<file path="config.mk">
export PLATFORM = ihp-sg13g2
export DESIGN_NAME = pagerank_iter_ctrl_flat
export DESIGN_NICKNAME = d
export VERILOG_FILES = /design/src/rtl/pagerank_iter_ctrl_pkg.sv /design/src/rtl/pagerank_iter_ctrl_if.sv /design/src/rtl/pagerank_delta_max.sv /design/src/rtl/pagerank_iter_ctrl.sv /design/src/flat_wrapper.sv
export SDC_FILE = /design/constraint.sdc
export NUM_CORES = 1
export LEC_CHECK = 0
export BUFFER_PORTS_ARGS = -buffer_cell sg13g2_buf_2
export CAP_MARGIN = 40
export CORE_ASPECT_RATIO = 0.8
export CORE_UTILIZATION = 55
export CTS_CLUSTER_SIZE = 6
export DETAILED_ROUTE_END_ITERATION = 10
export GPL_ROUTABILITY_DRIVEN = 0
export PLACE_DENSITY_LB_ADDON = 0.05
export REMOVE_ABC_BUFFERS = 1
export SETUP_SLACK_MARGIN = 0.15
export SLEW_MARGIN = 25
export SYNTH_ARGS = -nofsm -noshare
export SYNTH_HDL_FRONTEND = slang
export SYNTH_HIERARCHICAL = 1
export SYNTH_SLANG_ARGS = --single-unit
</file>
<file path="constraint.sdc">
create_clock -name clk -period 5.4 [get_ports clk]
set_input_delay 0.54 -clock clk [delete_from_list [all_inputs] [get_ports clk]]
set_output_delay 0.54 -clock clk [all_outputs]
set_load 0.01 [all_outputs]
</file>
<file path="src/rtl/pagerank_iter_ctrl_pkg.sv">
// pagerank_pkg: shared state encoding and fixed-point constants for the PageRank iteration controller.
package pagerank_pkg;
    typedef enum logic [2:0] {S_IDLE, S_INIT, S_WAIT, S_SNAP, S_STEP, S_CHECK, S_DONE} state_t;
    localparam int WIDTH_D = 16;
    localparam logic [16:0] ONE_Q16 = 17'h10000;
    localparam logic [15:0] DAMP = 16'h2666;
    function automatic logic [15:0] init_val(input int n);
        return 16'(ONE_Q16 / 17'(n));
    endfunction
    localparam logic [15:0] INIT_VAL = init_val(4);
endpackage

</file>
<file path="src/rtl/pagerank_iter_ctrl_if.sv">
// pagerank_iter_ctrl_if: host control, datapath strobes and node value bus of the iteration controller.
interface pagerank_iter_ctrl_if #(
    parameter int N      = 4,
    parameter int WIDTH  = 16,
    parameter int ITER_W = 8
);
    logic              start;
    logic              abort;
    logic [WIDTH-1:0]  tol;
    logic [ITER_W-1:0] max_iter;
    logic [N*WIDTH-1:0] dp_vals;
    logic              dp_init;
    logic              dp_step;
    logic              busy;
    logic              done;
    logic              converged;
    logic [ITER_W-1:0] iter_count;
    logic [WIDTH-1:0]  max_delta;
    modport master (
        output start, abort, tol, max_iter, dp_vals,
        input  dp_init, dp_step, busy, done, converged, iter_count, max_delta
    );
    modport slave (
        input  start, abort, tol, max_iter, dp_vals,
        output dp_init, dp_step, busy, done, converged, iter_count, max_delta
    );
endinterface

</file>
<file path="src/rtl/pagerank_delta_max.sv">
// pagerank_delta_max: |cur - prev| with a running maximum across the nodes of one iteration.
module pagerank_delta_max #(
    parameter int WIDTH = 16
) (
    input  logic             clk,
    input  logic             rst_n,
    input  logic             i_en,
    input  logic             i_clr,
    input  logic [WIDTH-1:0] i_cur,
    input  logic [WIDTH-1:0] i_prev,
    input  logic [WIDTH-1:0] i_tol,
    output logic [WIDTH-1:0] o_max,
    output logic             o_within
);
    logic [WIDTH-1:0] r_max;
    logic [WIDTH-1:0] w_d;
    assign w_d      = (i_cur >= i_prev) ? i_cur - i_prev : i_prev - i_cur;
    // o_max already includes the node being checked this cycle
    assign o_max    = (i_clr || w_d > r_max) ? w_d : r_max;
    assign o_within = o_max <= i_tol;
    always_ff @(posedge clk or negedge rst_n) begin
        if (!rst_n) r_max <= '0;
        else if (i_en) r_max <= o_max;
    end
endmodule

</file>
<file path="src/rtl/pagerank_iter_ctrl.sv">
// pagerank_iter_ctrl: sequences init/step strobes of the rank datapath and detects convergence
// by serially comparing every node against the snapshot of the previous iteration.
module pagerank_iter_ctrl
    import pagerank_pkg::*;
#(
    parameter int N          = 4,
    parameter int WIDTH      = WIDTH_D,
    parameter int DP_LAT     = 1,
    parameter int ITER_W     = 8,
    parameter int CONV_COUNT = 2
) (
    input logic clk,
    input logic rst_n,
    pagerank_iter_ctrl_if.slave bus
);
    localparam int KW = (N > 1) ? $clog2(N) : 1;
    localparam int CW = (DP_LAT > 1) ? $clog2(DP_LAT) : 1;
    localparam int SW = $clog2(CONV_COUNT + 1);
    state_t            r_state;
    logic              r_tag_step;
    logic [CW-1:0]     r_cnt;
    logic [KW-1:0]     r_k;
    logic [SW-1:0]     r_stable;
    logic [WIDTH-1:0]  r_tol;
    logic [ITER_W-1:0] r_max_iter;
    logic [WIDTH-1:0]  r_prev [N];
    logic              r_dp_init, r_dp_step, r_busy, r_done, r_conv;
    logic [ITER_W-1:0] r_iter;
    logic [WIDTH-1:0]  r_max_delta;
    logic [WIDTH-1:0]  w_cur, w_run_max;
    logic              w_within;
    logic [SW-1:0]     w_stable_nxt;
    logic [ITER_W-1:0] w_iter_nxt;
    assign w_cur        = bus.dp_vals[r_k*WIDTH +: WIDTH];
    assign w_stable_nxt = w_within ? r_stable + 1'b1 : '0;
    assign w_iter_nxt   = r_iter + 1'b1;
    pagerank_delta_max #(.WIDTH(WIDTH)) u_dmax (
        .clk      (clk),
        .rst_n    (rst_n),
        .i_en     (r_state == S_CHECK),
        .i_clr    (r_k == '0),
        .i_cur    (w_cur),
        .i_prev   (r_prev[r_k]),
        .i_tol    (r_tol),
        .o_max    (w_run_max),
        .o_within (w_within)
    );
    always_ff @(posedge clk or negedge rst_n) begin
        if (!rst_n) begin
            r_state     <= S_IDLE;
            r_tag_step  <= 1'b0;
            r_cnt       <= '0;
            r_k         <= '0;
            r_stable    <= '0;
            r_tol       <= '0;
            r_max_iter  <= '0;
            for (int i = 0; i < N; i++) r_prev[i] <= '0;
            r_dp_init   <= 1'b0;
            r_dp_step   <= 1'b0;
            r_busy      <= 1'b0;
            r_done      <= 1'b0;
            r_conv      <= 1'b0;
            r_iter      <= '0;
            r_max_delta <= '0;
        end else begin
            r_dp_init <= 1'b0;
            r_dp_step <= 1'b0;
            r_done    <= 1'b0;
            if (bus.abort && r_state != S_IDLE) begin
                r_state <= S_IDLE;
                r_busy  <= 1'b0;
                r_conv  <= 1'b0;
            end else begin
                case (r_state)
                    S_IDLE: if (bus.start) begin
                        r_state     <= S_INIT;
                        r_dp_init   <= 1'b1;
                        r_busy      <= 1'b1;
                        r_tol       <= bus.tol;
                        r_max_iter  <= bus.max_iter;
                        r_iter      <= '0;
                        r_conv      <= 1'b0;
                        r_max_delta <= '0;
                        r_stable    <= '0;
                    end
                    S_INIT: begin
                        r_state    <= S_WAIT;
                        r_tag_step <= 1'b0;
                        r_cnt      <= '0;
                    end
                    S_WAIT: if (r_cnt == CW'(DP_LAT - 1)) begin
                        r_state <= r_tag_step ? S_CHECK : S_SNAP;
                        r_k     <= '0;
                    end else r_cnt <= r_cnt + 1'b1;
                    S_SNAP: begin
                        for (int i = 0; i < N; i++) r_prev[i] <= bus.dp_vals[i*WIDTH +: WIDTH];
                        r_state   <= (r_max_iter == '0) ? S_DONE : S_STEP;
                        r_done    <= (r_max_iter == '0);
                        r_dp_step <= (r_max_iter != '0);
                    end
                    S_STEP: begin
                        r_state    <= S_WAIT;
                        r_tag_step <= 1'b1;
                        r_cnt      <= '0;
                    end
                    S_CHECK: begin
                        r_prev[r_k] <= w_cur;
                        r_k         <= r_k + 1'b1;
                        // last node closes the iteration: convergence beats the iteration cap
                        if (r_k == KW'(N - 1)) begin
                            r_iter      <= w_iter_nxt;
                            r_max_delta <= w_run_max;
                            r_stable    <= w_stable_nxt;
                            if (w_stable_nxt == SW'(CONV_COUNT)) begin
                                r_state <= S_DONE;
                                r_done  <= 1'b1;
                                r_conv  <= 1'b1;
                            end else if (w_iter_nxt == r_max_iter) begin
                                r_state <= S_DONE;
                                r_done  <= 1'b1;
                            end else begin
                                r_state   <= S_STEP;
                                r_dp_step <= 1'b1;
                            end
                        end
                    end
                    S_DONE: begin
                        r_state <= S_IDLE;
                        r_busy  <= 1'b0;
                    end
                    default: r_state <= S_IDLE;
                endcase
            end
        end
    end
    assign bus.dp_init    = r_dp_init;
    assign bus.dp_step    = r_dp_step;
    assign bus.busy       = r_busy;
    assign bus.done       = r_done;
    assign bus.converged  = r_conv;
    assign bus.iter_count = r_iter;
    assign bus.max_delta  = r_max_delta;
endmodule

</file>
<file path="src/flat_wrapper.sv">
// flat-port wrapper written by rule: the top's interface ports become plain ports
module pagerank_iter_ctrl_flat import pagerank_pkg::*;
#(
    parameter int N          = 4,
    parameter int WIDTH      = WIDTH_D,
    parameter int DP_LAT     = 1,
    parameter int ITER_W     = 8,
    parameter int CONV_COUNT = 2
)
  (clk, rst_n, bus_start, bus_abort, bus_tol, bus_max_iter, bus_dp_vals, bus_dp_init, bus_dp_step, bus_busy, bus_done, bus_converged, bus_iter_count, bus_max_delta);
  pagerank_iter_ctrl_if #(.N(N), .WIDTH(WIDTH), .ITER_W(ITER_W)) bus_i ();
  input logic clk;
  input logic rst_n;
  input wire logic [$bits(bus_i.start)-1:0] bus_start;
  input wire logic [$bits(bus_i.abort)-1:0] bus_abort;
  input wire logic [$bits(bus_i.tol)-1:0] bus_tol;
  input wire logic [$bits(bus_i.max_iter)-1:0] bus_max_iter;
  input wire logic [$bits(bus_i.dp_vals)-1:0] bus_dp_vals;
  output wire logic [$bits(bus_i.dp_init)-1:0] bus_dp_init;
  output wire logic [$bits(bus_i.dp_step)-1:0] bus_dp_step;
  output wire logic [$bits(bus_i.busy)-1:0] bus_busy;
  output wire logic [$bits(bus_i.done)-1:0] bus_done;
  output wire logic [$bits(bus_i.converged)-1:0] bus_converged;
  output wire logic [$bits(bus_i.iter_count)-1:0] bus_iter_count;
  output wire logic [$bits(bus_i.max_delta)-1:0] bus_max_delta;
  assign bus_i.start = bus_start;
  assign bus_i.abort = bus_abort;
  assign bus_i.tol = bus_tol;
  assign bus_i.max_iter = bus_max_iter;
  assign bus_i.dp_vals = bus_dp_vals;
  assign bus_dp_init = bus_i.dp_init;
  assign bus_dp_step = bus_i.dp_step;
  assign bus_busy = bus_i.busy;
  assign bus_done = bus_i.done;
  assign bus_converged = bus_i.converged;
  assign bus_iter_count = bus_i.iter_count;
  assign bus_max_delta = bus_i.max_delta;
  pagerank_iter_ctrl #(.N(N), .WIDTH(WIDTH), .DP_LAT(DP_LAT), .ITER_W(ITER_W), .CONV_COUNT(CONV_COUNT)) u_core (.clk(clk), .rst_n(rst_n), .bus(bus_i));
endmodule
</file>
<file path="ihp-sg13g2_excerpts/config.mk">
# Excerpt of ihp-sg13g2/config.mk
# The design's config.mk overrides what is set with ?=.
export DONT_USE_CELLS += \
sg13g2_lgcp_1 \
sg13g2_sighold \
sg13g2_slgcp_1 \
sg13g2_dfrbp_2
export IO_PLACER_V ?= Metal2
export IO_PLACER_H ?= Metal3
export MIN_ROUTING_LAYER    ?= Metal2
export MAX_ROUTING_LAYER    ?= Metal5
</file>
<file path="ihp-sg13g2_excerpts/tech.lef">
# Excerpt of ihp-sg13g2/lef/sg13g2_tech.lef
LAYER Metal1
  TYPE ROUTING ;
  DIRECTION HORIZONTAL ;
  PITCH 0.42 ;
  WIDTH 0.16 ;
END Metal1
LAYER Metal2
  TYPE ROUTING ;
  DIRECTION VERTICAL ;
  PITCH 0.48 ;
  WIDTH 0.20 ;
END Metal2
LAYER Metal3
  TYPE ROUTING ;
  DIRECTION HORIZONTAL ;
  PITCH 0.42 ;
  WIDTH 0.20 ;
END Metal3
LAYER Metal4
  TYPE ROUTING ;
  DIRECTION VERTICAL ;
  PITCH 0.48 ;
  WIDTH 0.20 ;
END Metal4
LAYER Metal5
  TYPE ROUTING ;
  DIRECTION HORIZONTAL ;
  PITCH 0.42 ;
  WIDTH 0.20 ;
END Metal5
# Excerpt of ihp-sg13g2/lef/sg13g2_stdcell.lef
SITE CoreSite
  CLASS CORE ;
  SIZE 0.48 BY 3.78 ;
END CoreSite
</file>
<file path="ihp-sg13g2_excerpts/setRC.tcl">
# Excerpt of ihp-sg13g2/setRC.tcl
# Resistance in kohm and capacitance in pF, per um of wire. Final timing uses extracted values instead.
set_layer_rc -layer Metal2 -resistance 2.53519E-03 -capacitance 1.69121E-04
set_layer_rc -layer Metal3 -resistance 1.54329E-03 -capacitance 1.82832E-04
set_layer_rc -layer Metal4 -resistance 6.31424E-04 -capacitance 1.66454E-04
set_layer_rc -layer Metal5 -resistance 6.84051E-04 -capacitance 8.57431E-05
set_wire_rc -signal -resistance 2.07259E-03 -capacitance 1.73072E-04
set_wire_rc -clock -resistance 2.48603E-03 -capacitance 1.44812E-04
</file>
<file path="ihp-sg13g2_excerpts/cells.lib">
/* An excerpt, not the whole library; the values are those that the flow read. It holds, for a
   selection of cell families, the type with the most total area after synthesis of run 1. Some
   cells of the worst setup path after layout of run 1 are included. Some of that path's arcs have
   their delay table, in full. The other tables are samples, cut to their first index points. Other
   cells, attributes and tables are omitted. */
/* ihp-sg13g2/lib/sg13g2_stdcell_typ_1p20V_25C.lib */
library (sg13g2_stdcell_typ_1p20V_25C) {
  delay_model : table_lookup;
  capacitive_load_unit (1,pf);
  leakage_power_unit : "1pW";
  time_unit : "1ns";
  voltage_unit : "1V";
  nom_temperature : 25;
  nom_voltage : 1.2;
  operating_conditions (sg13g2_stdcell_typ_1p20V_25C) {
    process : 1;
    temperature : 25;
    voltage : 1.2;
  }
  power_lut_template (POWER_7x7ds1) {
    variable_1 : input_transition_time;
    variable_2 : total_output_net_capacitance;
  }
  lu_table_template (TIMING_DELAY_7x7ds1) {
    variable_1 : input_net_transition;
    variable_2 : total_output_net_capacitance;
  }
  power_lut_template (passive_POWER_7x1ds1) {
    variable_1 : input_transition_time;
  }
  cell (sg13g2_a21oi_1) {
    area : 9.072;
    cell_leakage_power : 114.477;
    pin (Y) {
      direction : "output";
      function : "!((A1*A2)+B1)";
      max_capacitance : 0.3;
    }
    pin (A1) {
      direction : "input";
      capacitance : 0.00301392;
      rise_capacitance : 0.00298592;
      fall_capacitance : 0.00304192;
    }
    pin (A2) {
      direction : "input";
      capacitance : 0.00304949;
      rise_capacitance : 0.00309582;
      fall_capacitance : 0.00300316;
    }
    pin (B1) {
      direction : "input";
      capacitance : 0.00287829;
      rise_capacitance : 0.0029488;
      fall_capacitance : 0.00280779;
    }
  }
  cell (sg13g2_buf_1) {
    area : 7.2576;
    pin (X) {
      direction : "output";
      function : "A";
      max_capacitance : 0.3;
      timing () {
        related_pin : "A";
        timing_sense : positive_unate;
        timing_type : combinational;
        cell_rise (TIMING_DELAY_7x7ds1) {
          index_1 ("0.0186, 0.0966, 0.174, 0.3294, 0.6408, 1.263, 2.5074");
          index_2 ("0.001, 0.0234, 0.039, 0.0648, 0.108, 0.18, 0.3");
          values ( \
            "0.0497009, 0.115315, 0.158891, 0.230819, 0.350969, 0.551218, 0.884669", \
            "0.0829743, 0.149228, 0.192875, 0.26469, 0.385024, 0.585176, 0.91895", \
            "0.103788, 0.170779, 0.214343, 0.286279, 0.406452, 0.606907, 0.940268", \
            "0.132908, 0.202704, 0.246186, 0.317797, 0.437829, 0.63809, 0.971759", \
            "0.172056, 0.249008, 0.292117, 0.363637, 0.483223, 0.683356, 1.01661", \
            "0.224761, 0.315172, 0.358203, 0.429152, 0.5489, 0.747993, 1.08054", \
            "0.295565, 0.406667, 0.45348, 0.525325, 0.64542, 0.845755, 1.1786" \
          );
        }
      }
    }
    pin (A) {
      direction : "input";
      capacitance : 0.00226339;
      rise_capacitance : 0.00229273;
      fall_capacitance : 0.00223405;
    }
  }
  cell (sg13g2_dfrbpq_1) {
    area : 48.9888;
    cell_leakage_power : 510.516;
    pin (Q) {
      direction : "output";
      function : "IQ";
      max_capacitance : 0.3;
    }
    pin (CLK) {
      direction : "input";
      capacitance : 0.00276968;
      rise_capacitance : 0.00296935;
      fall_capacitance : 0.00253673;
      internal_power () {
        rise_power (passive_POWER_7x1ds1) {
          index_1 ("0.0186, 0.0966, 0.174");
          values ( \
            "0.0110468, 0.0106605, 0.0106869" \
          );
        }
      }
    }
    pin (D) {
      direction : "input";
      capacitance : 0.00141962;
      rise_capacitance : 0.00140953;
      fall_capacitance : 0.00142972;
    }
    pin (RESET_B) {
      direction : "input";
      capacitance : 0.00508666;
      rise_capacitance : 0.00509659;
      fall_capacitance : 0.00507838;
    }
    ff (IQ,IQN) {
      clear : "RESET_B'";
      clocked_on : "CLK";
      next_state : "D";
    }
  }
  cell (sg13g2_mux2_1) {
    area : 18.144;
    cell_leakage_power : 246.339;
    pin (X) {
      direction : "output";
      function : "(!S*A0)+(S*A1)";
      max_capacitance : 0.3;
      internal_power () {
        related_pin : "S";
        rise_power (POWER_7x7ds1) {
          index_1 ("0.0186, 0.0966");
          index_2 ("0.001, 0.0234, 0.039");
          values ( \
            "0.00907677, 0.00945737, 0.00948487", \
            "0.00898543, 0.00934673, 0.00940513" \
          );
        }
      }
    }
    pin (A0) {
      direction : "input";
      capacitance : 0.00278055;
      rise_capacitance : 0.00282301;
      fall_capacitance : 0.00273808;
    }
    pin (A1) {
      direction : "input";
      capacitance : 0.00288461;
      rise_capacitance : 0.0029269;
      fall_capacitance : 0.00284232;
    }
    pin (S) {
      direction : "input";
      capacitance : 0.00505031;
      rise_capacitance : 0.00509659;
      fall_capacitance : 0.00500403;
    }
  }
  cell (sg13g2_nand3_1) {
    area : 9.072;
    pin (Y) {
      direction : "output";
      function : "!(A*B*C)";
      max_capacitance : 0.3;
      timing () {
        related_pin : "A";
        timing_sense : negative_unate;
        timing_type : combinational;
        cell_fall (TIMING_DELAY_7x7ds1) {
          index_1 ("0.0186, 0.0966, 0.174, 0.3294, 0.6408, 1.263, 2.5074");
          index_2 ("0.001, 0.0234, 0.039, 0.0648, 0.108, 0.18, 0.3");
          values ( \
            "0.0439296, 0.180243, 0.273306, 0.426913, 0.684112, 1.11264, 1.82685", \
            "0.0694206, 0.217081, 0.310674, 0.464647, 0.722055, 1.15111, 1.86538", \
            "0.0856332, 0.252329, 0.347774, 0.502035, 0.759518, 1.18809, 1.90242", \
            "0.108146, 0.311207, 0.416124, 0.575859, 0.834069, 1.2623, 1.97746", \
            "0.140848, 0.401689, 0.527262, 0.708536, 0.98259, 1.41476, 2.12781", \
            "0.187646, 0.531913, 0.692326, 0.915855, 1.23504, 1.70455, 2.43509", \
            "0.254861, 0.712685, 0.926169, 1.21319, 1.61689, 2.17871, 2.99382" \
          );
        }
      }
    }
    pin (A) {
      direction : "input";
      capacitance : 0.00287977;
      rise_capacitance : 0.00291574;
      fall_capacitance : 0.0028438;
    }
    pin (B) {
      direction : "input";
      capacitance : 0.00300949;
      rise_capacitance : 0.00311491;
      fall_capacitance : 0.00290407;
    }
    pin (C) {
      direction : "input";
      capacitance : 0.00297917;
      rise_capacitance : 0.00310025;
      fall_capacitance : 0.00285809;
    }
  }
  cell (sg13g2_o21ai_1) {
    area : 9.072;
    cell_leakage_power : 126.64;
    pin (Y) {
      direction : "output";
      function : "!((A1+A2)*B1)";
      max_capacitance : 0.3;
      timing () {
        related_pin : "A1";
        timing_sense : negative_unate;
        timing_type : combinational;
        cell_rise (TIMING_DELAY_7x7ds1) {
          index_1 ("0.0186, 0.0966, 0.174, 0.3294, 0.6408, 1.263, 2.5074");
          index_2 ("0.001, 0.0234, 0.039, 0.0648, 0.108, 0.18, 0.3");
          values ( \
            "0.0668415, 0.223627, 0.330984, 0.508018, 0.804765, 1.29807, 2.12143", \
            "0.0953483, 0.256032, 0.363672, 0.540956, 0.837477, 1.33134, 2.15476", \
            "0.113884, 0.283765, 0.391799, 0.569293, 0.86581, 1.36012, 2.18272", \
            "0.14018, 0.334521, 0.447091, 0.626565, 0.923634, 1.41808, 2.24234", \
            "0.177062, 0.419033, 0.545726, 0.737104, 1.04045, 1.5361, 2.35958", \
            "0.230108, 0.545586, 0.69841, 0.92049, 1.25197, 1.76604, 2.59242", \
            "0.311662, 0.729801, 0.929623, 1.20332, 1.59581, 2.17108, 3.04503" \
          );
        }
      }
    }
    pin (A1) {
      direction : "input";
      capacitance : 0.00337155;
      rise_capacitance : 0.00346418;
      fall_capacitance : 0.00327892;
    }
    pin (A2) {
      direction : "input";
      capacitance : 0.0033406;
      rise_capacitance : 0.00352754;
      fall_capacitance : 0.00315366;
    }
    pin (B1) {
      direction : "input";
      capacitance : 0.00320963;
      rise_capacitance : 0.00329962;
      fall_capacitance : 0.00311964;
    }
  }
}
</file>
# Word level (Yosys, flattened, before mapping)
# Cells that the tools add are included.
[op_classes] n_addsub=6 magnitude_cmp=5 eq_ne=16 shifts=1 muxes=54 n_bitwise=2 reduce_logical=25
[op_table] operator="$pmux 64 s2" n=1
[op_table] operator="$mux 16" n=7
[op_table] operator="$bwmux 64" n=1
[op_table] operator="$shiftx 64x7->16" n=1
[op_table] operator="$bmux 16 s2" n=1
[op_table] operator="$demux 16 s2" n=1
[op_table] operator="$pmux 16 s2" n=1
[op_table] operator="$sub 16x16->16" n=2
[op_table] operator="$mux 1" n=18
[op_table] operator="$mux 3" n=6
[op_table] operator="$ge 16x16->1" n=1
[op_table] operator="$gt 16x16->1" n=1
[op_table] operator="$le 16x16->1" n=1
[op_table] operator="$mux 8" n=2
[op_table] operator="$pmux 8 s2" n=1
[op_table] operator="$pmux 3 s5" n=1
[op_table] operator="$mux 2" n=6
[op_table] operator="$pmux 1 s2" n=6
[op_table] operator="$reduce_bool 2->1" n=5
[op_table] operator="$eq 3x3->1 const B" n=3
[op_table] operator="$reduce_and 3->1" n=3
[op_table] operator="$reduce_bool 3->1" n=3
[op_table] operator="$add 8x1->8 const B" n=1
[op_table] operator="$eq 8x8->1" n=1
[op_table] operator="other kinds (24)" n=35
[word_totals] ff_bits=142

# Logic depth before layout (Yosys ltp)
# Gate-level depths: netlist of run 1.
[depth] word_depth=16 depth_mapped=35

# By module
# Netlist of run 1, hierarchy kept.
[modules_own_cells] mod="pagerank_iter_ctrl" instances=1 cells_each=468 area_each_um2=11139.8
[modules_own_cells] mod="pagerank_delta_max" instances=1 cells_each=599 area_each_um2=6821.6

# Least setup slack after synthesis of run 1
# Ideal clock, no wire load.
[synth_path] path_kind="register -> register" start="register u_core.r_k[0]" end="register u_core.r_done, in the netlist u_core/bus.done" setup_ns=0.138 t_arrival_ns=4.189 setup_slack_ns=1.073 path_stages_with_launch=33 cell_sequence="dfrbpq_1 -> buf_2 -> buf_2 -> buf_2 -> mux4_1 -> buf_8 -> xor2_1 -> nor2_2 -> a221oi_1 -> o21ai_1 -> o21ai_1 -> buf_8 -> buf_16 -> mux2_1 -> xor2_1 -> xor2_1 -> nand3b_1 -> a21o_1 -> or2_1 -> a221oi_1 -> buf_8 -> buf_16 -> mux2_2 -> xnor2_1 -> nor3_1 -> nand4_1 -> and4_1 -> a22oi_1 -> nand3b_1 -> buf_1 -> o21ai_1 -> inv_1 -> a221oi_1"
[synth_via] word_cells_on_any_way=21
[synth_lines] element="from (decl)" line_no="pagerank_iter_ctrl.sv:22" text="logic [KW-1:0] r_k;"
[synth_lines] element="from (signal assigned)" line_no="pagerank_iter_ctrl.sv:108" text="r_k <= r_k + 1'b1;"
[synth_lines] element="$shiftx 64x7->16 (*)" line_no="pagerank_iter_ctrl.sv:34" text="assign w_cur = bus.dp_vals[r_k*WIDTH +: WIDTH];"
[synth_lines] element="via u_core.w_cur[8]" line_no="pagerank_iter_ctrl.sv:30" text="logic [WIDTH-1:0] w_cur, w_run_max;"
[synth_lines] element="$sub 16x16->16 or $ge 16x16->1 (tied branches)" line_no="pagerank_delta_max.sv:17" text="assign w_d = (i_cur >= i_prev) ? i_cur - i_prev : i_prev - i_cur;"
[synth_lines] element="$mux 16 (*)" line_no="pagerank_delta_max.sv:17"
[synth_lines] element="$gt 16x16->1" line_no="pagerank_delta_max.sv:19" text="assign o_max = (i_clr || w_d > r_max) ? w_d : r_max;"
[synth_lines] element="$logic_or 1x1->1" line_no="pagerank_delta_max.sv:19"
[synth_lines] element="$mux 16 (*)" line_no="pagerank_delta_max.sv:19"
[synth_lines] element="$le 16x16->1 (*)" line_no="pagerank_delta_max.sv:20" text="assign o_within = o_max <= i_tol;"
[synth_lines] element="via u_core.w_within" line_no="pagerank_iter_ctrl.sv:31" text="logic w_within;"
[synth_lines] element="$mux 2 (*)" line_no="pagerank_iter_ctrl.sv:35" text="assign w_stable_nxt = w_within ? r_stable + 1'b1 : '0;"
[synth_lines] element="$eq 2x2->1 (*)" line_no="pagerank_iter_ctrl.sv:114" text="if (w_stable_nxt == SW'(CONV_COUNT)) begin"
[synth_lines] element="$mux 1 (*)" line_no="pagerank_iter_ctrl.sv:114"
[synth_lines] element="$mux 1 (*)" line_no="pagerank_iter_ctrl.sv:110" text="if (r_k == KW'(N - 1)) begin"
[synth_lines] element="$pmux 1 s2 (*)" line_no="pagerank_iter_ctrl.sv:74" text="case (r_state)"
[synth_lines] element="$mux 1 (*)" line_no="pagerank_iter_ctrl.sv:69" text="if (bus.abort && r_state != S_IDLE) begin"
[synth_lines] element="to (signal assigned)" line_no="pagerank_iter_ctrl.sv:98" text="r_done <= (r_max_iter == '0);"
[synth_lines] element="to (decl)" line_no="pagerank_iter_ctrl.sv:27" text="logic r_dp_init, r_dp_step, r_busy, r_done, r_conv;"
# Mark *: on every way through the listed nets, which the timed path passes. The rest lies on a longest branch. The select of a mux whose other input is x is not followed.
# A chain may end at the register's enable or synchronous reset.

# Worst setup path in the final report of run 1
[layout_path] start="register u_core.r_k[1]" end="register u_core.r_conv, in the netlist u_core/bus.converged"
[layout_via] elab_chain_len=14 word_cells_on_any_way=20
[layout_rtl] element="parallel branches: the longest is 8 deep, another holds $sub 16x16->16"
[layout_rtl] element="$mux 16 (*)" line_no="pagerank_delta_max.sv:19"
[layout_rtl] element="via u_core.w_run_max[1]" line_no="pagerank_iter_ctrl.sv:30"
[layout_rtl] element="$le 16x16->1 (*)" line_no="pagerank_delta_max.sv:20"
[layout_rtl] element="via u_core.w_within" line_no="pagerank_iter_ctrl.sv:31"
[layout_rtl] element="$mux 2 (*)" line_no="pagerank_iter_ctrl.sv:35"
[layout_rtl] element="$eq 2x2->1 (*)" line_no="pagerank_iter_ctrl.sv:114"
[layout_rtl] element="$ne 3x1->1 (no source line) (*)"
[layout_rtl] element="$reduce_and 4->1 (no source line) (*)"
[layout_rtl] element="to (signal assigned)" line_no="pagerank_iter_ctrl.sv:62" text="r_conv <= 1'b0;"
[layout_rtl] element="to (signal assigned)" line_no="pagerank_iter_ctrl.sv:72" text="r_conv <= 1'b0;"
[layout_rtl] element="to (signal assigned)" line_no="pagerank_iter_ctrl.sv:117" text="r_conv <= 1'b1;"
[layout_rtl] element="to (decl)" line_no="pagerank_iter_ctrl.sv:27"
# Mark *: on every way through the listed nets, which the timed path passes. The select of a mux whose other input is x is not followed.

# The excerpt's cells in the synthesized netlist of run 1
[synth_cell_usage] lib_cell="dfrbpq_1" n=141 total_area_um2=6907.4
[synth_cell_usage] lib_cell="mux2_1" n=119 total_area_um2=2159.1
[synth_cell_usage] lib_cell="o21ai_1" n=76 total_area_um2=689.5
[synth_cell_usage] lib_cell="a21oi_1" n=63 total_area_um2=571.5
[synth_cell_usage] lib_cell="nand3_1" n=26 total_area_um2=235.9
[synth_cell_usage] lib_cell="buf_1" n=24 total_area_um2=174.2
[synth_cell_usage] lib_cell="other types (34)" n=618 total_area_um2=7223.8
[synth_cell_usage] lib_cell="all cells" n=1067 total_area_um2=17961.4

# Cell delays on the worst setup path of the routed design of run 1
# With extracted wires. A load is pins plus wire; the timer also models wire resistance, so a delay can differ from the table's value at that load.
[layout_path_start] path_kind="register -> register" launch_clock_arrival_ns=0.3682
[layout_path_arcs] lib_cell="dfrbpq_1" pins="CLK to Q" edge_in_out="rise to rise" input_wire_delay_ns=0.0000 input_transition_ns=0.0262 fanout=6 output_load_pF=0.0476 cell_delay_ns=0.2919
[layout_path_arcs] lib_cell="buf_8" pins="A to X" edge_in_out="rise to rise" input_wire_delay_ns=0.0006 input_transition_ns=0.1975 fanout=8 output_load_pF=0.0753 cell_delay_ns=0.1539
[layout_path_arcs] lib_cell="buf_4" pins="A to X" edge_in_out="rise to rise" input_wire_delay_ns=0.0010 input_transition_ns=0.0548 fanout=7 output_load_pF=0.0500 cell_delay_ns=0.1298
[layout_path_arcs] lib_cell="buf_2" pins="A to X" edge_in_out="rise to rise" input_wire_delay_ns=0.0015 input_transition_ns=0.0651 fanout=6 output_load_pF=0.0621 cell_delay_ns=0.1698
[layout_path_arcs] lib_cell="mux4_1" pins="S0 to X" edge_in_out="rise to fall" input_wire_delay_ns=0.0016 input_transition_ns=0.1330 fanout=4 output_load_pF=0.0212 cell_delay_ns=0.3187
[layout_path_arcs] lib_cell="nand2b_1" pins="B to Y" edge_in_out="fall to rise" input_wire_delay_ns=0.0003 input_transition_ns=0.0985 fanout=3 output_load_pF=0.0121 cell_delay_ns=0.0932
[layout_path_arcs] lib_cell="and2_1" pins="B to X" edge_in_out="rise to rise" input_wire_delay_ns=0.0001 input_transition_ns=0.0736 fanout=5 output_load_pF=0.0202 cell_delay_ns=0.1520
[layout_path_arcs] lib_cell="nand3_1" pins="A to Y" edge_in_out="rise to fall" input_wire_delay_ns=0.0002 input_transition_ns=0.0927 fanout=2 output_load_pF=0.0119 cell_delay_ns=0.1394
[layout_path_arcs] lib_cell="o21ai_1" pins="A1 to Y" edge_in_out="fall to rise" input_wire_delay_ns=0.0002 input_transition_ns=0.1249 fanout=4 output_load_pF=0.0146 cell_delay_ns=0.2014
[layout_path_arcs] lib_cell="buf_1" pins="A to X" edge_in_out="rise to rise" input_wire_delay_ns=0.0001 input_transition_ns=0.1787 fanout=2 output_load_pF=0.0084 cell_delay_ns=0.1267
[layout_path_arcs] lib_cell="nand2b_1" pins="A_N to Y" edge_in_out="rise to rise" input_wire_delay_ns=0.0000 input_transition_ns=0.0474 fanout=6 output_load_pF=0.0341 cell_delay_ns=0.1597
[layout_path_arcs] lib_cell="a221oi_1" pins="A1 to Y" edge_in_out="rise to fall" input_wire_delay_ns=0.0004 input_transition_ns=0.1495 fanout=2 output_load_pF=0.0076 cell_delay_ns=0.1382
[layout_path_arcs] lib_cell="[8 not listed]"
[layout_path_arcs] lib_cell="buf_1" pins="A to X" edge_in_out="fall to fall" input_wire_delay_ns=0.0006 input_transition_ns=0.1046 fanout=6 output_load_pF=0.0363 cell_delay_ns=0.1730
[layout_path_arcs] lib_cell="mux2_1" pins="S to X" edge_in_out="fall to rise" input_wire_delay_ns=0.0005 input_transition_ns=0.1180 fanout=4 output_load_pF=0.0156 cell_delay_ns=0.1999
[layout_path_arcs] lib_cell="nor2_1" pins="B to Y" edge_in_out="rise to fall" input_wire_delay_ns=0.0001 input_transition_ns=0.0793 fanout=2 output_load_pF=0.0067 cell_delay_ns=0.0566
[layout_path_arcs] lib_cell="nor4_1" pins="A to Y" edge_in_out="fall to rise" input_wire_delay_ns=0.0001 input_transition_ns=0.0381 fanout=1 output_load_pF=0.0054 cell_delay_ns=0.1749
[layout_path_arcs] lib_cell="nand4_1" pins="A to Y" edge_in_out="rise to fall" input_wire_delay_ns=0.0000 input_transition_ns=0.1500 fanout=1 output_load_pF=0.0066 cell_delay_ns=0.1447
[layout_path_arcs] lib_cell="and4_1" pins="C to X" edge_in_out="fall to fall" input_wire_delay_ns=0.0001 input_transition_ns=0.1219 fanout=1 output_load_pF=0.0054 cell_delay_ns=0.1322
[layout_path_arcs] lib_cell="a22oi_1" pins="B2 to Y" edge_in_out="fall to rise" input_wire_delay_ns=0.0000 input_transition_ns=0.0314 fanout=2 output_load_pF=0.0138 cell_delay_ns=0.1296
[layout_path_arcs] lib_cell="nand3b_1" pins="C to Y" edge_in_out="rise to fall" input_wire_delay_ns=0.0003 input_transition_ns=0.1498 fanout=1 output_load_pF=0.0041 cell_delay_ns=0.1174
[layout_path_arcs] lib_cell="buf_4" pins="A to X" edge_in_out="fall to fall" input_wire_delay_ns=0.0000 input_transition_ns=0.0690 fanout=5 output_load_pF=0.0237 cell_delay_ns=0.1023
[layout_path_arcs] lib_cell="nor2_1" pins="B to Y" edge_in_out="fall to rise" input_wire_delay_ns=0.0005 input_transition_ns=0.0332 fanout=1 output_load_pF=0.0070 cell_delay_ns=0.0755
[layout_path_arcs] lib_cell="a21oi_1" pins="B1 to Y" edge_in_out="rise to fall" input_wire_delay_ns=0.0001 input_transition_ns=0.0995 fanout=1 output_load_pF=0.0061 cell_delay_ns=0.0621
[layout_path_arcs] lib_cell="o21ai_1" pins="A2 to Y" edge_in_out="fall to rise" input_wire_delay_ns=0.0001 input_transition_ns=0.0627 fanout=1 output_load_pF=0.0026 cell_delay_ns=0.0869
[layout_capture] t_arrival_ns=5.1038 t_required_ns=5.6372 setup_slack_ns=0.5335

==> results of run 1 <==
==> routing by layer <==
metal   vias up  share of wire, %  global-route usage [%]
Metal1     4333                 -                       -
Metal2     3828                50                   22.98
Metal3      130                48                   18.60
Metal4        3               1.7                       0
Metal5        -             0.022                       0
==> layout make-up <==
| class | instances | area (µm²) |
|---|---|---|
| Clock buffer | 49 | 1504 |
| Clock inverter | 13 | 70.76 |
| Fill cell | 1636 | 11550 |
| Inverter | 76 | 415.5 |
| Multi-Input combinational cell | 778 | 9714 |
| Sequential cell | 141 | 6909 |
| Timing Repair Buffer | 213 | 1842 |
==> flip-flops by register name, indices dropped and copies added, names as in the netlist <==
name / flops
u_core/bus.iter_count: 8
u_core/bus.max_delta: 16
u_core/bus.converged: 1
u_core/r_tol: 16
u_core/r_k: 2
u_core/bus.dp_init: 1
u_core/r_stable: 2
u_core/r_tag_step: 1
u_core/r_max_iter: 8
u_core/u_dmax/r_max: 16
u_core/r_prev: 64
u_core/bus.done: 1
u_core/r_state: 3
u_core/bus.busy: 1
u_core/bus.dp_step: 1
==> power by group through the flow <==
stage               Clock [mW]  Combinational, mW  Sequential [mW]
floorplan                    0               1.90             2.10
global placement             0               2.43             2.16
detailed placement           0               2.44             2.16
CTS                       1.28               2.45             2.15
global route              1.33               2.78             2.18
finish                    1.27               2.53             2.14
==> cells in the mapped netlist (3+ instances only) <==
master      n  area [µm²]
nor2b_1    26       235.9
nand2_1    55       399.2
inv_1      75       408.2
nand4_1    17       185.1
a21o_1     22       279.4
a22oi_1    31       336.3
nand3_1    26       235.9
nor2_1     76       551.6
buf_16      5       226.8
nor4_1     15       163.3
dfrbpq_1  141        6907
nand3b_1    9       114.3
a21oi_1    63       571.5
nor2b_2     3       38.10
buf_1      24       174.2
nand2b_1   36       326.6
and4_1      3       43.55
buf_2      28       254.0
or2_1      18       163.3
xor2_1     21       304.8
and3_1     10       127.0
o21ai_1    76       689.5
xnor2_1    33       479.0
nor2_2      3       32.66
a221oi_1   26       377.4
buf_8       7       165.1
a21oi_2     3       43.55
or3_1       5       63.50
buf_4       8       116.1
or4_1       4       58.06
nor3_1     20       181.4
mux2_2      4       79.83
mux4_1     32        1219
mux2_1    119        2159
and2_1     16       145.2
==> what timing repair did <==
action / in CTS / in global routing
endpoints found under the setup margin: 0 / 6
setup buffers: 0 / 16
resized for setup: 0 / 4
endpoints found under the hold margin: 0 / 0
==> cells by family after synthesis <==
| logic type | count (synthesis) | share of synthesized area (%) |
|---|---|---|
| muxes | 155 | 19.25 |
| xor gates and xnor gates | 54 | 4.364 |
| AOI/OAI and AO/OA | 221 | 12.79 |
| DFF | 141 | 38.46 |
| buffers and inverters | 148 | 7.526 |
| and+or+nand+nor | 348 | 17.61 |
==> through the flow <==
stage	util (%)	power, mW
final	63.91	5.940
after global routing	63.91	6.293
after CTS	63.44	5.881
after detailed placement	58.51	4.592
after global placement	58.51	4.587
after floorplan	-	3.993
==> worst register-to-register path: cells and delay by family (launching register included) <==
family	cells	stage delay, ns
flops	1	0.29
simple gates	13	1.84
compound gates	8	0.95
mux	2	0.52
buf+inv	8	1.13
==> worst max-delay path by stage <==
stage	from	endpoint	depth (start not counted)
final	u_core/r_k[1]	u_core/bus.converged	31
after CTS	u_core/r_k[0]	u_core/bus.converged	29
after global routing	u_core/r_k[1]	u_core/bus.done	30
after global placement	u_core/r_k[1]	u_core/bus.done	27
after detailed placement	bus_dp_vals[56]	u_core/bus.done	28
after floorplan	u_core/r_k[0]	u_core/bus.done	23
==> impl_metrics.yaml, run 1 <==
worst_setup_path:
  r2r_slack_ns: 0.53
  crit_buf_inv: 8
  path_delay_family: "simple AND/OR/NAND/NOR gates"
  crit_required_ns: 5.64
  critical_path_class: "reg2reg"
  crit_slowest_cell: "mux4_1"
  timing.rr.start: "u_core/r_k[1]"
  reg2reg_depth: 31
  cp-start-kind: "register"
  critPathMaxStageDelay_ns: 0.32
  setup.worst_path.end_class: "register"
  rr_endpoint: "u_core/bus.converged"
  crit_fanout: 8
  critPathArrivalTime_ns: 5.10
sta:
  tightest_slew_ns: 0.4048
  fin_crit_ns: 4.867
  setup_tns_ns: 0
  worst_slack_ns: 0.5335
  rsz0062_at_grt: "no"
  whs_ns: 0.2934
  skew_ns: 0.01135
  hold_violations: 0
  drv_slew: 0
  drv_fanout: 1
  finalCritPeriodShare_pct: 90.12
  slew_headroom_pct: 83.86
  final-setup-viol-count: 0
  fmax_mhz: 205.5
floorplanning:
  die_y_um: 196.6
  core-area_um2: 32010
  num_tap_cells: 0
  die_w_um: 237.1
  dieArea_um2: 46610
  io_pins: 121
  initial_utilization_pct: 56.12
  row_count: 42
routing:
  dr.first_iter.drc_count: 414
  wl_per_cell_um: 28.61
  drc: 0
  drt_wl_total_um: 36340
  viasPerCell: 6.531
  wl_metal3_um: 17590
  vias: 8294
  firstDrtPassIters: 5
  wl_metal4_um: 630
  metal2_length_um: 18110
  drtAntennaViolNets: 0
grt:
  grt_pass1_vias: 8846
  overflow: 0
  grtUsageTotal_pct: 10.32
  grt_pass1_wl_um: 57560
  grt_max_degree: 17
  antenna_found_initial: 0
placement:
  dpl_cell_area_um2: 18730
  dp_slack_ns: 0.3548
  io_buffers: 120
  dpl.cell_count: 1192
  dp_hpwl_um: 28790
power:
  p_comb_share_pct: 42.5
  p_sw_mw: 1.976
  p_leak_nw: 852.6
  pwr_density_cell_nw_per_um2: 290.4
  ir_worst_vdd_uv: 5820
  cell_internal_pwr_mw: 3.963
  p_clk_share_pct: 21.4
  p_sw_share_pct: 33.26
  seq_power_share_pct: 36.1
layout:
  final_cell_area_um2: 20460
  syn_to_final_growth_pct: 13.88
  layout_common_cells: "140 x dfrbpq_1, 129 x buf_2, 119 x mux2_1"
  diodes: 0
  layout-drive-gt1-share_pct: 16.22
  final_cells: 1270
  nets: 1351
  final_common_cell: "dfrbpq_1"
hold_path:
  hold_path_end: "u_core/r_stable[1]"
  hp-start: "u_core/r_stable[1]"
  hold_path_class: "reg2reg"
  hold_depth: 2
clock_tree:
  clk_latency_ns: 0.37
  hold_buffers: 0
  cts_made_buffers: 49
  cts_sinks: 141
  root_buffer: "buf_8"
  clkSlewWorstSetupHoldPaths_ns: 0.03
  cts.path.max_buffers: 3
  cts_tree: "built"
  htreeDepth: 5
run:
  drv_cap: 0
status:
  violations: "fanout limit"
  status: "complete, but fails checks"
logic_synthesis:
  netlist_instances: 1067
  yosys_warnings: 5
  synth.avg_cell_area_um2: 16.83
  synthFlopType: "dfrbpq_1"
  ys_ff_latch: 141
  synth.distinct_cells: 40
  ys_seq_area_share_pct: 38.46
  syn_area_um2: 17960
No activity file was read; power rests on OpenSTA's default activity.
==> run 2, diff against run 1 <==
--- a/config.mk
+++ b/config.mk
@@ -13,6 +13,7 @@
 export DETAILED_ROUTE_END_ITERATION = 10
 export GPL_ROUTABILITY_DRIVEN = 0
 export PLACE_DENSITY_LB_ADDON = 0.05
+export RECOVER_POWER = 25
 export REMOVE_ABC_BUFFERS = 1
 export SETUP_SLACK_MARGIN = 0.15
 export SLEW_MARGIN = 25
==> impl_metrics.yaml, run 2 (synthesized netlist as in run 1, its figures left out) <==
floorplanning:
  row_count: 42
  num_tap_cells: 0
  die_y_um: 196.6
  dieArea_um2: 46610
  initial_utilization_pct: 56.12
  core-area_um2: 32010
  io_pins: 121
  die_w_um: 237.1
clock_tree:
  htreeDepth: 5
  cts_sinks: 141
  root_buffer: "buf_8"
  cts_tree: "built"
  cts_made_buffers: 49
  cts.path.max_buffers: 3
  clk_latency_ns: 0.37
  clkSlewWorstSetupHoldPaths_ns: 0.03
  hold_buffers: 0
sta:
  drv_fanout: 1
  skew_ns: 0.01241
  fin_crit_ns: 4.898
  fmax_mhz: 204.2
  hold_violations: 0
  finalCritPeriodShare_pct: 90.70
  rsz0062_at_grt: "no"
  final-setup-viol-count: 0
  slew_headroom_pct: 83.73
  whs_ns: 0.2917
  setup_tns_ns: 0
  tightest_slew_ns: 0.4078
  drv_slew: 0
layout:
  nets: 1351
  fillers: 1635
  layout_common_cells: "140 x dfrbpq_1, 119 x mux2_1, 115 x buf_2"
  layout-drive-gt1-share_pct: 15.04
  largest_reg_flops: 64
  final_common_cell: "dfrbpq_1"
  diodes: 0
  largest-register: "u_core/r_prev"
  syn_to_final_growth_pct: 13.73
status:
  status: "complete, but fails checks"
  violations: "fanout limit"
routing:
  drt_wl_total_um: 36310
  dr.first_iter.drc_count: 411
  viasPerCell: 6.540
  firstDrtPassIters: 5
  wl_per_cell_um: 28.59
  drc: 0
  vias: 8306
  drtAntennaViolNets: 0
power:
  ir_worst_vdd_uv: 5835
  p_leak_nw: 854.1
  p_sw_share_pct: 33.25
  p_comb_share_pct: 42.5
  p_clk_share_pct: 21.4
  p_sw_mw: 1.974
  pwr_density_cell_nw_per_um2: 290.6
  cell_internal_pwr_mw: 3.962
  seq_power_share_pct: 36.1
grt:
  grtUsageTotal_pct: 10.32
  overflow: 0
  grt_max_degree: 17
  grt_pass1_vias: 8846
  grt_pass1_wl_um: 57560
  antenna_found_initial: 0
worst_setup_path:
  crit_fanout: 8
  critical_path_class: "reg2reg"
  cp-start-kind: "register"
  crit_slowest_cell: "mux4_1"
  setup.worst_path.end_class: "register"
  critPathArrivalTime_ns: 5.12
  crit_required_ns: 5.62
  critPathMaxStageDelay_ns: 0.32
run:
  drv_cap: 0
hold_path:
  hold_path_class: "reg2reg"
placement:
  io_buffers: 120
  dp_hpwl_um: 28790
==> run 2: changes by cell type in the layout (fill, tap and decap cells not counted) <==
| cell | previous run | this run |
|---|---|---|
| buf_1 | 78 | 92 |
| buf_2 | 129 | 115 |
| inv_1 | 88 | 89 |
| inv_2 | 1 | 0 |
==> run 2: final timing paths <==
path,startpoint,end,slack (ns),cells after the start
max,u_core/r_k[1],u_core/bus.done,0.50,30
min in group asynchronous,rst_n,u_core/r_tol[1],0.47,1
max reg2reg,u_core/r_k[1],u_core/bus.done,0.50,30
min,u_core/r_stable[1],u_core/r_stable[1],0.29,2
max in group asynchronous,rst_n,u_core/r_prev[44],3.72,6
min reg2reg,u_core/r_stable[1],u_core/r_stable[1],0.29,2
==> run 2: stage by stage <==
stage          setup WS (ns)  power [mW]  util (%)  cell area [µm²]  std cells
6_report              0.5023       5.936     63.83            20430       1270
5_1_grt               0.1586       6.291     63.83            20430       1270
4_1_cts               0.3530       5.881     63.44            20300       1254
3_5_place_dp          0.3548       4.592     58.51            18730       1192
3_3_place_gp          0.4610       4.587     58.51            18730       1192
2_1_floorplan        -0.6129       3.993         -            17030        995
==> run 2: metal layers <==
layer | GRT usage [%] | routed length [µm] | vias up
Metal1 | - | - | 4333
Metal2 | 22.98 | 17950 | 3835
Metal3 | 18.60 | 17630 | 135
Metal4 | 0 | 725 | 3
Metal5 | 0 | 8 | -
==> run 2: area by class of cell <==
type | count | area, µm² | share of cell area, %
clock buffer | 49 | 1504 | 7.363
clock inverter | 13 | 70.76 | 0.3464
inverter | 76 | 413.7 | 2.025
multi-input combinational | 778 | 9714 | 47.55
sequential | 141 | 6909 | 33.82
timing repair buffer | 213 | 1816 | 8.891
==> run 2: repair_timing <==
action,4_1_cts,5_1_grt
setup endpoints to repair,0,6
setup buffers,0,16
resized for setup,0,4
hold endpoints to repair,0,0
==> run 2: worst max-delay path, delay by kind of cell (launching register included) <==
family,cells,cell delay [ns]
simple gates,11,1.68
compound gates,8,0.96
mux,3,0.72
flops,1,0.29
buf+inv,8,1.08
==> run 2: power by group through the flow <==
| stage | Clock [mW] | Sequential [mW] | Combinational, mW |
|---|---|---|---|
| 2_1_floorplan | 0 | 2.10 | 1.90 |
| 3_3_place_gp | 0 | 2.16 | 2.43 |
| 3_5_place_dp | 0 | 2.16 | 2.44 |
| 4_1_cts | 1.28 | 2.15 | 2.45 |
| 5_1_grt | 1.33 | 2.18 | 2.78 |
| 6_report | 1.27 | 2.14 | 2.52 |
==> run 3, diff against run 2 <==
--- a/config.mk
+++ b/config.mk
@@ -12,7 +12,8 @@
 export CTS_CLUSTER_SIZE = 6
 export DETAILED_ROUTE_END_ITERATION = 10
 export GPL_ROUTABILITY_DRIVEN = 0
-export PLACE_DENSITY_LB_ADDON = 0.05
+export GPL_TIMING_DRIVEN = 1
+export PLACE_DENSITY_LB_ADDON = 0.3
 export RECOVER_POWER = 25
 export REMOVE_ABC_BUFFERS = 1
 export SETUP_SLACK_MARGIN = 0.15
==> impl_metrics.yaml, run 3 (synthesized netlist as in run 1, its figures left out) <==
routing:
  dr.first_iter.drc_count: 494
  firstDrtPassIters: 4
  vias: 8528
  drc: 0
  drt_wl_total_um: 36730
  drtAntennaViolNets: 0
  top_layer_used: "Metal4"
  wl_metal4_um: 879
  viasPerCell: 6.689
  wl_per_cell_um: 28.81
  metal2_length_um: 18700
  wl_metal3_um: 17150
clock_tree:
  clk_latency_ns: 0.37
  htreeDepth: 5
  root_buffer: "buf_8"
  hold_buffers: 0
  clkSlewWorstSetupHoldPaths_ns: 0.03
  cts.path.max_buffers: 3
  cts_tree: "built"
  cts_made_buffers: 49
  cts_sinks: 141
floorplanning:
  num_tap_cells: 0
  dieArea_um2: 46610
  io_pins: 121
  die_y_um: 196.6
  core-area_um2: 32010
  row_count: 42
  die_w_um: 237.1
  initial_utilization_pct: 56.12
hold_path:
  hp-start: "u_core/r_stable[1]"
  hold_path_class: "reg2reg"
  hold_depth: 2
layout:
  final_cells: 1275
  final_common_cell: "dfrbpq_1"
  largest-register: "u_core/r_prev"
  layout_common_cells: "139 x dfrbpq_1, 129 x buf_2, 119 x mux2_1"
  layout-drive-gt1-share_pct: 15.92
  fin_util_pct: 63.92
  syn_to_final_growth_pct: 13.89
  fillers: 1630
  nets: 1356
  diodes: 0
  largest_reg_flops: 64
power:
  pwr_density_cell_nw_per_um2: 289.8
  p_leak_nw: 851.5
  ir_worst_vdd_uv: 11290
  p_total_mw: 5.928
sta:
  fmax_mhz: 203.5
  slew_headroom_pct: 80.95
  tightest_slew_ns: 0.4778
  finalCritPeriodShare_pct: 91.01
  worst_slack_ns: 0.4853
  drv_fanout: 1
  final-setup-viol-count: 0
  rsz0062_at_grt: "no"
  fin_crit_ns: 4.915
  hold_violations: 0
  skew_ns: 0.007039
  drv_slew: 0
run:
  drv_cap: 0
worst_setup_path:
  setup.worst_path.end_class: "register"
  critPathArrivalTime_ns: 5.16
  crit_required_ns: 5.64
  cp-start-kind: "register"
  crit_fanout: 8
  timing.rr.start: "u_core/r_k[0]"
  crit_slowest_cell: "mux4_1"
  crit_top_cell: "buf_1"
  cp-endpoint: "u_core/bus.converged"
  reg2reg_depth: 31
  critical_path_class: "reg2reg"
  critPathMaxStageDelay_ns: 0.33
  startpoint: "u_core/r_k[0]"
  r2r_slack_ns: 0.49
  rr_endpoint: "u_core/bus.converged"
placement:
  dp_slack_ns: 0.2679
  io_buffers: 120
  dpl.cell_count: 1191
  dp_hpwl_um: 28610
grt:
  grt_max_degree: 17
  grt_pass1_vias: 8683
  overflow: 0
  grtUsageTotal_pct: 10.28
  grt_pass1_wl_um: 57260
  antenna_found_initial: 0
status:
  violations: "fanout limit"
  status: "complete, but fails checks"
-- run 3: layout make-up --
cell class | count | area (µm²) | share of cell area [%]
clock inverters | 13 | 70.76 | 0.3459
clock buffers | 49 | 1504 | 7.353
multi-input cells | 778 | 9711 | 47.47
flip-flops and latches | 141 | 6911 | 33.78
inverters | 76 | 413.7 | 2.022
repair buffers | 218 | 1847 | 9.029
-- run 3: worst min path at each step --
stage	endpoint	slack, ns
after floorplan	u_core/r_stable[1]	0.27
after global placement	u_core/r_stable[1]	0.28
after detailed placement	u_core/r_stable[1]	0.29
after CTS	u_core/r_stable[1]	0.29
after global routing	u_core/bus.max_delta[14]	0.31
final	u_core/r_stable[1]	0.29
-- run 3: repair_timing --
item,4_1_cts,5_1_grt
endpoints found under the setup margin,0,6
gates resized for setup,0,8
setup buffers,0,22
-- run 3: where the power goes --
group,internal (mW),switching [mW]
clock,0.885,0.391
sequential,1.94,0.199
combinational,1.13,1.38
-- run 3: worst max-delay path: cells and delay by family (launching register included) --
kind,cells,cell delay [ns]
DFF,1,0.26
xor gates and xnor gates,3,0.53
buffers and inverters,8,1.11
and+or+nand+nor,11,1.56
AOI/OAI and AO/OA,6,0.59
muxes,3,0.72
-- run 3: metal layers --
layer	up-vias	global-route usage [%]
Metal1	4351	-
Metal2	3995	24.06
Metal3	182	17.55
Metal4	0	0.02758
Metal5	-	0
-- run 3: through the flow --
step | setup TNS, ns | area (µm²) | hold WS, ns
floorplan | -3.257 | 17030 | 0.2678
global placement | 0 | 18690 | 0.2813
detailed placement | 0 | 18690 | 0.2869
CTS | 0 | 20270 | 0.2933
global route | 0 | 20460 | 0.3102
finish | 0 | 20460 | 0.2910
